## src/rtl/cmd_ack_encoder.sv

```systemverilog
// cmd_ack_encoder: serialises command acknowledges into fixed 60-byte Ethernet frames on an 8-bit AXI-Stream master
module cmd_ack_encoder #(
  parameter logic [47:0] HOST_MAC_ADDR = 48'h985aebdb066f,
  parameter logic [47:0] FPGA_MAC_ADDR = 48'h5a0102030405,
  parameter logic [15:0] ETH_LEN       = 16'h0022,
  parameter int          IFG_CYCLES    = 12
) (
  input  logic        gtx_clk_bufg,
  input  logic        gtx_resetn,
  input  logic        req_valid,
  output logic        req_ready,
  input  logic [31:0] req_cmd_tag,
  input  logic [31:0] req_cmd_id,
  input  logic [31:0] req_status,
  input  logic [63:0] req_data,
  output logic [7:0]  tx_axis_tdata,
  output logic        tx_axis_tvalid,
  output logic        tx_axis_tlast,
  input  logic        tx_axis_tready,
  output logic [7:0]  seq_num,
  output logic        busy
);
  typedef enum logic [1:0] {IDLE, SEND, GAP} state_t;
  state_t      state, state_d;
  logic [5:0]  cnt, cnt_d;
  logic [7:0]  gap, gap_d, seq_d, byte_d;
  logic [31:0] tag, id, status, id_sw, status_sw;
  logic [63:0] data, data_sw;
  logic [287:0] hdr, hdr_sh;
  logic        beat, take;
  assign beat = tx_axis_tvalid & tx_axis_tready;
  assign take = req_valid & req_ready;
  assign id_sw = {<<8{id}};
  assign status_sw = {<<8{status}};
  assign data_sw = {<<8{data}};
  assign hdr = {HOST_MAC_ADDR, FPGA_MAC_ADDR, ETH_LEN, seq_num, 8'h00, tag, id_sw, status_sw, data_sw};
  // shifting past the 36 header bytes leaves zeros, which is exactly the pad
  assign hdr_sh = hdr << {cnt_d, 3'b000};
  assign byte_d = hdr_sh[287:280];
  always_comb begin
    state_d = state;
    cnt_d = cnt;
    gap_d = gap;
    seq_d = seq_num;
    case (state)
      IDLE: if (take) begin
        state_d = SEND;
        cnt_d = '0;
      end
      SEND: if (beat) begin
        if (cnt == 6'd59) begin
          seq_d = seq_num + 8'd1;
          gap_d = '0;
          state_d = (IFG_CYCLES == 0) ? IDLE : GAP;
        end else cnt_d = cnt + 6'd1;
      end
      GAP: begin
        gap_d = gap + 8'd1;
        state_d = (gap == 8'(IFG_CYCLES - 1)) ? IDLE : GAP;
      end
      default: state_d = IDLE;
    endcase
  end
  always_ff @(posedge gtx_clk_bufg or negedge gtx_resetn) begin
    if (!gtx_resetn) begin
      state <= IDLE;
      cnt <= '0;
      gap <= '0;
      seq_num <= '0;
      tag <= '0;
      id <= '0;
      status <= '0;
      data <= '0;
      req_ready <= 1'b0;
      busy <= 1'b0;
      tx_axis_tvalid <= 1'b0;
      tx_axis_tlast <= 1'b0;
      tx_axis_tdata <= 8'h00;
    end else begin
      state <= state_d;
      cnt <= cnt_d;
      gap <= gap_d;
      seq_num <= seq_d;
      if (take) begin
        tag <= req_cmd_tag;
        id <= req_cmd_id;
        status <= req_status;
        data <= req_data;
      end
      req_ready <= state_d == IDLE;
      busy <= state_d != IDLE;
      tx_axis_tvalid <= state_d == SEND;
      tx_axis_tlast <= (state_d == SEND) && (cnt_d == 6'd59);
      tx_axis_tdata <= (state_d == SEND) ? byte_d : 8'h00;
    end
  end
endmodule

```

## config.mk

```make
export PLATFORM = ihp-sg13g2
export DESIGN_NAME = cmd_ack_encoder
export DESIGN_NICKNAME = d
export VERILOG_FILES = /design/src/rtl/cmd_ack_encoder.sv
export SDC_FILE = /design/constraint.sdc
export NUM_CORES = 1
export LEC_CHECK = 0
export ABC_AREA = 0
export BUFFER_PORTS_ARGS = -buffer_cell sg13g2_buf_4
export CORE_ASPECT_RATIO = 1.75
export CORE_MARGIN = 24
export CORE_UTILIZATION = 40
export CTS_CLUSTER_SIZE = 6
export DETAILED_ROUTE_END_ITERATION = 10
export GPL_ROUTABILITY_DRIVEN = 1
export PLACE_DENSITY_LB_ADDON = 0.2
export SETUP_SLACK_MARGIN = 0.05
export SLEW_MARGIN = 30
export SYNTH_ARGS = -nofsm -noshare
export SYNTH_HDL_FRONTEND = slang
export SYNTH_SLANG_ARGS = --single-unit
```

## constraint.sdc

```tcl
create_clock -name gtx_clk_bufg -period 2 [get_ports gtx_clk_bufg]
set_input_delay 0.2 -clock gtx_clk_bufg [delete_from_list [all_inputs] [get_ports gtx_clk_bufg]]
set_output_delay 0.2 -clock gtx_clk_bufg [all_outputs]
set_load 0.05 [all_outputs]
```

-- Yosys cells after proc, flatten, opt, wreduce, memory -nomap -nowiden
Cells that the tools add are included.
W data, S select, Z words.
- register bits after elaboration: 196
- input port bits: 164
- output and inout port bits: 20
- add/sub/neg operators: 3
- equality and inequality tests: 8
- shifts and indexed selects: 1
- multiplexer cells: 13
- bitwise operators: 2
- reduce and logical (&&, ||, !) cells: 7
- operators with widths (cell ; count):
    $shl A288 B9 Y288 ; 1
    $mux W8 ; 3
    $mux W6 ; 3
    $add A8 B1 Y8 const B ; 2
    $pmux W8 S2 ; 1
    $eq A6 B6 Y1 const B ; 2
    $pmux W6 S2 ; 1
    $eq A8 B4 Y1 const B ; 1
    $mux W2 ; 4
    $add A6 B1 Y6 const B ; 1
    $pmux W2 S3 ; 1
    $reduce_and A3 Y1 ; 2
    $eq A2 B1 Y1 const B ; 2
    $logic_not A2 Y1 ; 2
    $ne A2 B2 Y1 const B ; 2
    $reduce_bool A2 Y1 ; 2
    $and A1 B1 Y1 ; 2
    $eq A2 B2 Y1 const B ; 1
    $logic_and A1 B1 Y1 ; 1

-- Longest topological paths before layout
Gate-level depths: netlist of the first run.
- depth in word-level cells: 6
- mapped depth: 12

-- Worst setup path after synthesis of the first run
Ideal clock, no wire load.
- path kind: reg2reg
- start point: reg req_ready
- end point: reg tx_axis_tdata[5]
- library setup time: 0.127 ns
- arrival: 1.504 ns
- data required time: 1.873 ns
- setup slack: 0.369 ns
- cell stages (with the launch flop): 12
- buffers on the path: 3
- cell sequence: dfrbpq_1 -> and2_1 -> buf_8 -> a221oi_1 -> nand3_1 -> buf_8 -> buf_16 -> mux4_1 -> nand2b_1 -> mux4_1 -> nand4_1 -> o21ai_1
- word-level cells in the longest chain between the ends: 5
- RTL lines (item ; RTL line ; text):
    start, declared ; 11 ; output logic req_ready,
    start signal, assigned ; 74 ; req_ready <= 1'b0;
    start signal, assigned ; 90 ; req_ready <= state_d == IDLE;
    $and A1 B1 Y1 * ; 32 ; assign take = req_valid & req_ready;
    $mux W6 / $mux W2 (equally long branches) ; 46 ; IDLE: if (take) begin
    $pmux W6 S2 / $pmux W2 S3 (equally long branches) ; 45 ; case (state)
    $shl A288 B9 Y288 / $eq A2 B1 Y1 (equally long branches) ; 38, 94 ;
    $mux W8 * ; 94 ; tx_axis_tdata <= (state_d == SEND) ? byte_d : 8'h00;
    end signal, assigned ; 94 ;
    end, declared ; 16 ; output logic [7:0] tx_axis_tdata,
Mark *: on every way between the ends. The rest lies on a longest branch, timed or not.
A chain may end at the register's enable or synchronous reset.

-- Final worst setup path of the first run
- start point: reg state[1]
- end point: reg tx_axis_tdata[0]
- word-level cells in the longest chain between the ends: 5
- RTL lines (item ; RTL line ; text):
    start, declared ; 24 ; state_t state, state_d;
    start signal, assigned ; 80 ; state <= state_d;
    branches (longest 4 deep; another with $shl A288 B9 Y288) ; n/a ;
    $mux W8 * ; 94 ;
Every way passes the cells marked *.

==> results by group, run 1 <==
Outcome
  • Status: complete, but fails checks
  • Failing checks: max-fanout violations

Clock tree
  • CTS tree: built
  • Root Driver: buf_8
  • Clk sinks: just under 200
  • CTS Buf Count: 49
  • Postcts setup bufs: 0
  • Clock Path Buffers: 3
  • Clock-pin slew on the worst setup and hold paths: 0.03 ns
  • H-tree depth: 5
  • Worst skew pair latency: 0.38 ns

Die
  • Row Count: 70
  • Total core area: a little over 0.04 mm2
  • Die footprint: 0.0642 mm2
  • Initial Utilization: 0.408
  • IO Pins: 184
  • Chip height: 318 um
  • Chip width: slightly above 200 um
  • Well Taps: 0

Finish
  • Area occupied by multi-input gates: around 0.0064 mm2
  • Area grow syn2layout: 41.4%
  • Nets: between 1k and 1.5k
  • Filler cells: 1968
  • Ant. Diodes: 0
  • FF/Latch Area: ~0.0096 mm2
  • Share of cells above drive strength 1: 0.250

Logic synthesis
  • Cell area after synthesis: 0.0166 mm2
  • Synth top cells by count: dfrbpq_1, mux2_1, mux4_1
  • Most frequent cell after synthesis: dfrbpq_1
  • Synth Area per Inst: 26.2 um2
  • Yosys cell types: 38
  • Largest cells by area after synthesis: dfrbpq_1, mux2_1, mux4_1, o21ai_1, buf_8
  • Syn. warnings: 1
  • Synth top area share: 0.575
  • Post-Synthesis Cells: about 630
  • Register area share after synthesis: 0.575
  • Synthesized flop and latch total: 195
  • Leading area contributor after synthesis: dfrbpq_1
  • Synth Flop Type: dfrbpq_1
  • Syn nets: 798

Timing
  • Slew @ Worst Pin: 0.380 ns
  • Post-Route Skew: 0.00389 ns
  • Count of final setup violators: 0
  • Slew HR: 0.848
  • Hold Worst Slack: 0.0253 ns
  • Unrepaired setup endpoints after global routing: no
  • Final worst path period share: 0.900
  • Setup Total Neg Slack: 0 ns
  • Fmax: between 500 and 600 MHz
  • Max-fanout violation count: 1
  • Slew Limit Fails: 0
  • Hold Vio Cnt, Final: 0
  • Tmin final: 1.80 ns

Drt
  • Routed Antenna Nets: 0
  • DR iter-0 viols: roughly 210
  • Drt drc: 0
  • Routed WL: 37000 um
  • DRT Pass-1 Iters: 4
  • DR WL/cell: 34.5 um
  • Vias per cell: between 6 and 7
  • DR vias: 6612

Worst setup path
  • CP required: between 2 and 2.5 ns
  • Crit-path max FO: 8
  • Startpoint types: register
  • Reg2Reg Depth: 11
  • Critical path type: register to register
  • Crit path DAT: 2.04 ns
  • Crit path capture type: register

Pwr
  • Gate power share: 0.262
  • Register share of total power: 0.503
  • Internal power: 11800 uW
  • Power Density: 638 mW/mm2
  • P_leak: 1.32 uW
  • Sw power: 3230 uW
  • Clk network pwr share: 0.235
  • Max IR drop VDD: roughly 0.0056 V
  • Sw frac: 0.216

Global route
  • Overflow left after global routing: 0
  • Largest net degree at the start of global routing: 17
  • First-pass GRT wire length: 56100 um
  • Vias in the first global route: 7387
  • GRT Util Overall: 0.0772
  • Initial antenna violation count: 0

Min path
  • Hold path depth: 2
  • HP Class: input port to register

Placed design
  • Port bufs: between 150 and 200
  • Placer Congestion: 0.549
  • Final HPWL DP: 29400 um

Job
  • Maxcap violations: 0
-- logic make-up after synthesis --
group,after synthesis,synth area share
multiplexers,219,0.287
AO/OA/AOI/OAI,56,0.0345
flip-flops,195,0.575
buffers and inverters,57,0.0394
XOR/XNOR,12,0.0105
AND/OR/NAND/NOR,95,0.0541
-- what timing repair did --
item	4_1_cts	5_1_grt
hold buffers	124	26
resized for setup	0	2
setup endpoints to repair	0	2
hold endpoints to repair	124	26
-- routing by layer --
layer   routed length, um  GRT usage  vias up  share of wire
Metal1                  -          -     3414              -
Metal3              15400      0.115       93           0.42
Metal2              21000      0.204     3101           0.57
Metal4                595   0.000339        4          0.016
Metal5                  4          0        -        0.00011
-- critical path, stage by stage (launching register included) --
cell and delay (ns):
dfrbpq_1 0.26, nor2_1 0.08, a221oi_1 0.16, nand3_1 0.17, buf_4 0.16, inv_4 0.11
buf_8 0.11, xnor2_1 0.10, a21oi_1 0.10, o21ai_1 0.07, nand4_1 0.20, o21ai_1 0.13
-- metrics by stage --
stage	utilization	area [um2]	total power (uW)	setup WS, ns	instances
after floorplan	-	16600	10200	0.369	634
after global placement	0.479	19500	11300	0.154	869
after detailed placement	0.479	19500	11400	0.116	869
after CTS	0.566	23100	15100	0.132	1045
after global routing	0.577	23500	15600	0.0724	1071
final	0.577	23500	15000	0.199	1071
-- power by group through the flow --
stage                     Sequential [uW]  Clock, uW  Combinational [uW]
final                                7540       3530                3930
after detailed placement             7590          0                3780
after CTS                            7560       3570                3940
after global placement               7550          0                3740
after global routing                 7660       3740                4230
after floorplan                      7500          0                2720
-- sequential cells by signal (all words and copies together), names as in the netlist --
signal / count
busy: 1
cnt: 6
data: 64
gap: 8
id: 32
req_ready: 1
seq_num: 8
state: 2
status: 32
tag: 32
tx_axis_tdata: 8
tx_axis_tlast: 1
-- layout make-up --
type                            count  share of cell area
Multi-Input combinational cell    382               0.273
Clock inverter                      3            0.000695
Clock buffer                       49              0.0640
Inverter                           12             0.00378
Sequential cell                   195               0.406
Timing Repair Buffer              430               0.252
-- worst paths after layout --
check,from,end,slack [ns]
min reg2reg,seq_num[5]$_DFFE_PN0P_,seq_num[5]$_DFFE_PN0P_,0.29
min,req_status[15],status[15]$_DFFE_PN0P_,0.03
min in group asynchronous,gtx_resetn,data[44]$_DFFE_PN0P_,0.06
max reg2reg,state[1]$_DFF_PN0_,tx_axis_tdata[0]$_DFF_PN0_,0.20
max,state[1]$_DFF_PN0_,tx_axis_tdata[0]$_DFF_PN0_,0.20
max in group asynchronous,gtx_resetn,status[11]$_DFFE_PN0P_,1.23
-- cells in the final DEF (no fill, tap or decap), drive strengths merged --
master / instances
a22oi: 11
and3: 3
mux2: 179
nand3b: 2
nand2b: 1
and2: 12
a221oi: 2
a21o: 8
a21oi: 10
o21ai: 25
or2: 4
xor2: 4
nor2b: 3
and4: 2
inv: 15
xnor2: 8
mux4: 40
buf: 329
nor2: 20
nand4: 7
dfrbpq: 195
nand3: 13
dlygate4sd3: 150
nand2: 16
nor4: 2
nor3: 10
(Power assumes the default switching activity.)
==> inputs of run 2 (changes only) <==
--- a/config.mk
+++ b/config.mk
@@ -9,7 +9,7 @@
 export BUFFER_PORTS_ARGS = -buffer_cell sg13g2_buf_4
 export CORE_ASPECT_RATIO = 1.75
 export CORE_MARGIN = 24
-export CORE_UTILIZATION = 40
+export CORE_UTILIZATION = 50
 export CTS_CLUSTER_SIZE = 6
 export DETAILED_ROUTE_END_ITERATION = 10
 export GPL_ROUTABILITY_DRIVEN = 1
==> run 2 against run 1 <==
The flow still finishes with violations (max-fanout violations). Worst setup slack got worse by 0.014 ns. Routed wire length decreased by 1.7%. Non-clock buffer count decreased by 54. Flip-flop and latch count unchanged. First-iteration DRC count increased by 65%. Hold slack got worse by 0.0020 ns. Critical path depth decreased by 4. Global-route usage increased by 1.3 points. Utilization increased by 11 points. Clock power about the same. Critical path type unchanged.
==> results by group, run 2 (synthesized netlist as in run 1, its figures left out) <==
Finish
  • Filler cells: 1319 (-33%)
  • Finished Layout Cells: 1017 (-5.0%)
  • Most common cell after layout, fill and taps aside: dfrbpq_1
  • Area grow syn2layout: 36.2%
  • Share of cells above drive strength 1: 0.265 (+0.0143)
  • Nets: 1180 (-4.4%)
  • Most frequent cells in the layout: dfrbpq_1, buf_4, mux2_1
  • Largest register FFs: 64 (unchanged)
  • Reg with most FFs: data
  • Ant. Diodes: 0 (unchanged)

Placed design
  • Placer Congestion: 0.555 (+1.2%)
  • Port bufs: 183 (unchanged)
  • Place WS: 0.0896 ns (-0.0265 ns)
  • Dpl cells: 866 (-0.35%)
  • Final HPWL DP: 28200 um (-4.3%)

Drt
  • Routed Metal2 length: 20200 um (-3.6%)
  • Routed WL: 36400 um (-1.7%)
  • DR vias: 6447 (-2.5%)
  • Drt drc: 0 (unchanged)
  • DR iter-0 viols: 344 (+65%)
  • Metal4 Wirelength: 1410 um (+140%)
  • DR WL Metal3: 14800 um (-4.4%)
  • DRT Pass-1 Iters: 4 (unchanged)
  • DR WL/cell: 35.8 um (+3.5%)
  • Routed Antenna Nets: 0 (unchanged)
  • Vias per cell: 6.34 (+2.7%)
  • Max Used Layer: Metal5

Pwr
  • Power Density: 658 mW/mm2 (+3.2%)
  • P_leak: 0.873 uW (-34%)
  • Max IR drop VDD: 0.0134 V (+140%)

Die
  • Total core area: 0.0328 mm2 (-20%)
  • Well Taps: 0 (unchanged)
  • Die footprint: 0.0538 mm2 (-16%)
  • Initial Utilization: 0.507 (+0.0990)
  • Chip width: 186 um (-8.0%)
  • Chip height: 289 um (-9.0%)
  • IO Pins: 184 (unchanged)
  • Row Count: 63 (-10%)

Worst setup path
  • Crit path DAT: 2.06 ns (+0.02 ns)
  • CP required: 2.25 ns (about the same)
  • Crit-path max FO: 8 (unchanged)
  • Setup slack, reg-to-reg: 0.19 ns (about the same)
  • Crit path capture type: register
  • Critical path type: register to register
  • Startpoint types: register

Outcome
  • Status: complete, but fails checks
  • Failing checks: max-fanout violations

Clock tree
  • H-tree depth: 5 (unchanged)
  • Clock Path Buffers: 3 (unchanged)
  • Worst skew pair latency: 0.37 ns (about the same)
  • Clock-pin slew on the worst setup and hold paths: 0.03 ns (about the same)
  • Root Driver: buf_8
  • CTS tree: built
  • CTS Buf Count: 49 (unchanged)
  • Clk sinks: 195 (unchanged)
  • Postcts setup bufs: 0 (unchanged)

Timing
  • Hold Vio Cnt, Final: 0 (unchanged)
  • Setup Total Neg Slack: 0 ns (unchanged)
  • Slew Limit Fails: 0 (unchanged)
  • Max-fanout violation count: 1 (unchanged)
  • Count of final setup violators: 0 (unchanged)
  • Slew HR: 0.880 (+0.0320)
  • Unrepaired setup endpoints after global routing: no
  • Post-Route Skew: 0.00789 ns (+0.00401 ns)
  • Tmin final: 1.81 ns (+0.0136 ns)
  • Final worst path period share: 0.907 (+0.00678)
  • Worst setup margin: 0.186 ns (-0.0136 ns)
  • Fmax: 551 MHz (-0.75%)
  • Slew @ Worst Pin: 0.300 ns (-0.0802 ns)

Global route
  • Overflow left after global routing: 0 (unchanged)
  • Vias in the first global route: 7017 (-5.0%)
  • Initial antenna violation count: 0 (unchanged)
  • First-pass GRT wire length: 53600 um (-4.5%)
  • GRT Util Overall: 0.0901 (+0.0129)
  • Largest net degree at the start of global routing: 17 (unchanged)

Min path
  • HP Class: input port to register

Job
  • Maxcap violations: 0 (unchanged)
## run 2: changes by cell type in the layout (fill, tap and decap cells not counted)
cell,delta
buf_2,+2
dlygate4sd3_1,-51
buf_1,-4
buf_8,-1
## run 2: repair_timing
item | in CTS | in global routing
endpoints found under the setup margin | 0 | 8
hold buffers | 62 | 37
hold endpoints to repair | 62 | 37
gates resized for setup | 0 | 1
## run 2: layout make-up
type                       count  area, um2  area share
clock buffer                  49       1500      0.0664
clock inverter                 3       16.3    0.000721
inverter                      12       88.9     0.00393
multi-input combinational    382       6420       0.284
sequential                   195       9550       0.422
timing repair buffer         376       5060       0.223
## run 2: worst paths after layout
path,from,endpoint,cells after the start
worst max register to register,req_ready$_DFF_PN0_,status[26]$_DFFE_PN0P_,7
min in group asynchronous,gtx_resetn,data[31]$_DFFE_PN0P_,1
worst max-delay path,req_ready$_DFF_PN0_,status[26]$_DFFE_PN0P_,7
worst min-delay path,req_cmd_id[25],id[25]$_DFFE_PN0P_,2
worst min register to register,gap[7]$_DFFE_PN0P_,gap[7]$_DFFE_PN0P_,1
max in group asynchronous,gtx_resetn,data[59]$_DFFE_PN0P_,4
## run 2: power breakdown
group | internal, uW | switching, uW
logic | 2280 | 1530
clock network | 2380 | 1170
registers | 7050 | 498
## run 2: stage by stage
stage                      util  area (um2)  hold WS (ns)  total power (uW)
after floorplan               -       16600         0.271             10200
after global placement    0.594       19500         0.286             11200
after detailed placement  0.594       19500         0.289             11300
after CTS                 0.672       22000      0.000321             14900
after global routing      0.690       22600      0.000184             15500
final                     0.690       22600        0.0232             14900
## run 2: routing by layer
layer	GRT usage	vias to the layer above
Metal1	-	3320
Metal2	0.235	2982
Metal3	0.131	143
Metal4	0.00482	2
Metal5	0	-
## run 2: critical path, stage by stage (launching register included)
cell	delay [ns]
dfrbpq_1	0.20
and2_1	0.17
buf_1	0.22
buf_1	0.26
buf_2	0.20
buf_1	0.19
buf_1	0.25
mux2_1	0.21
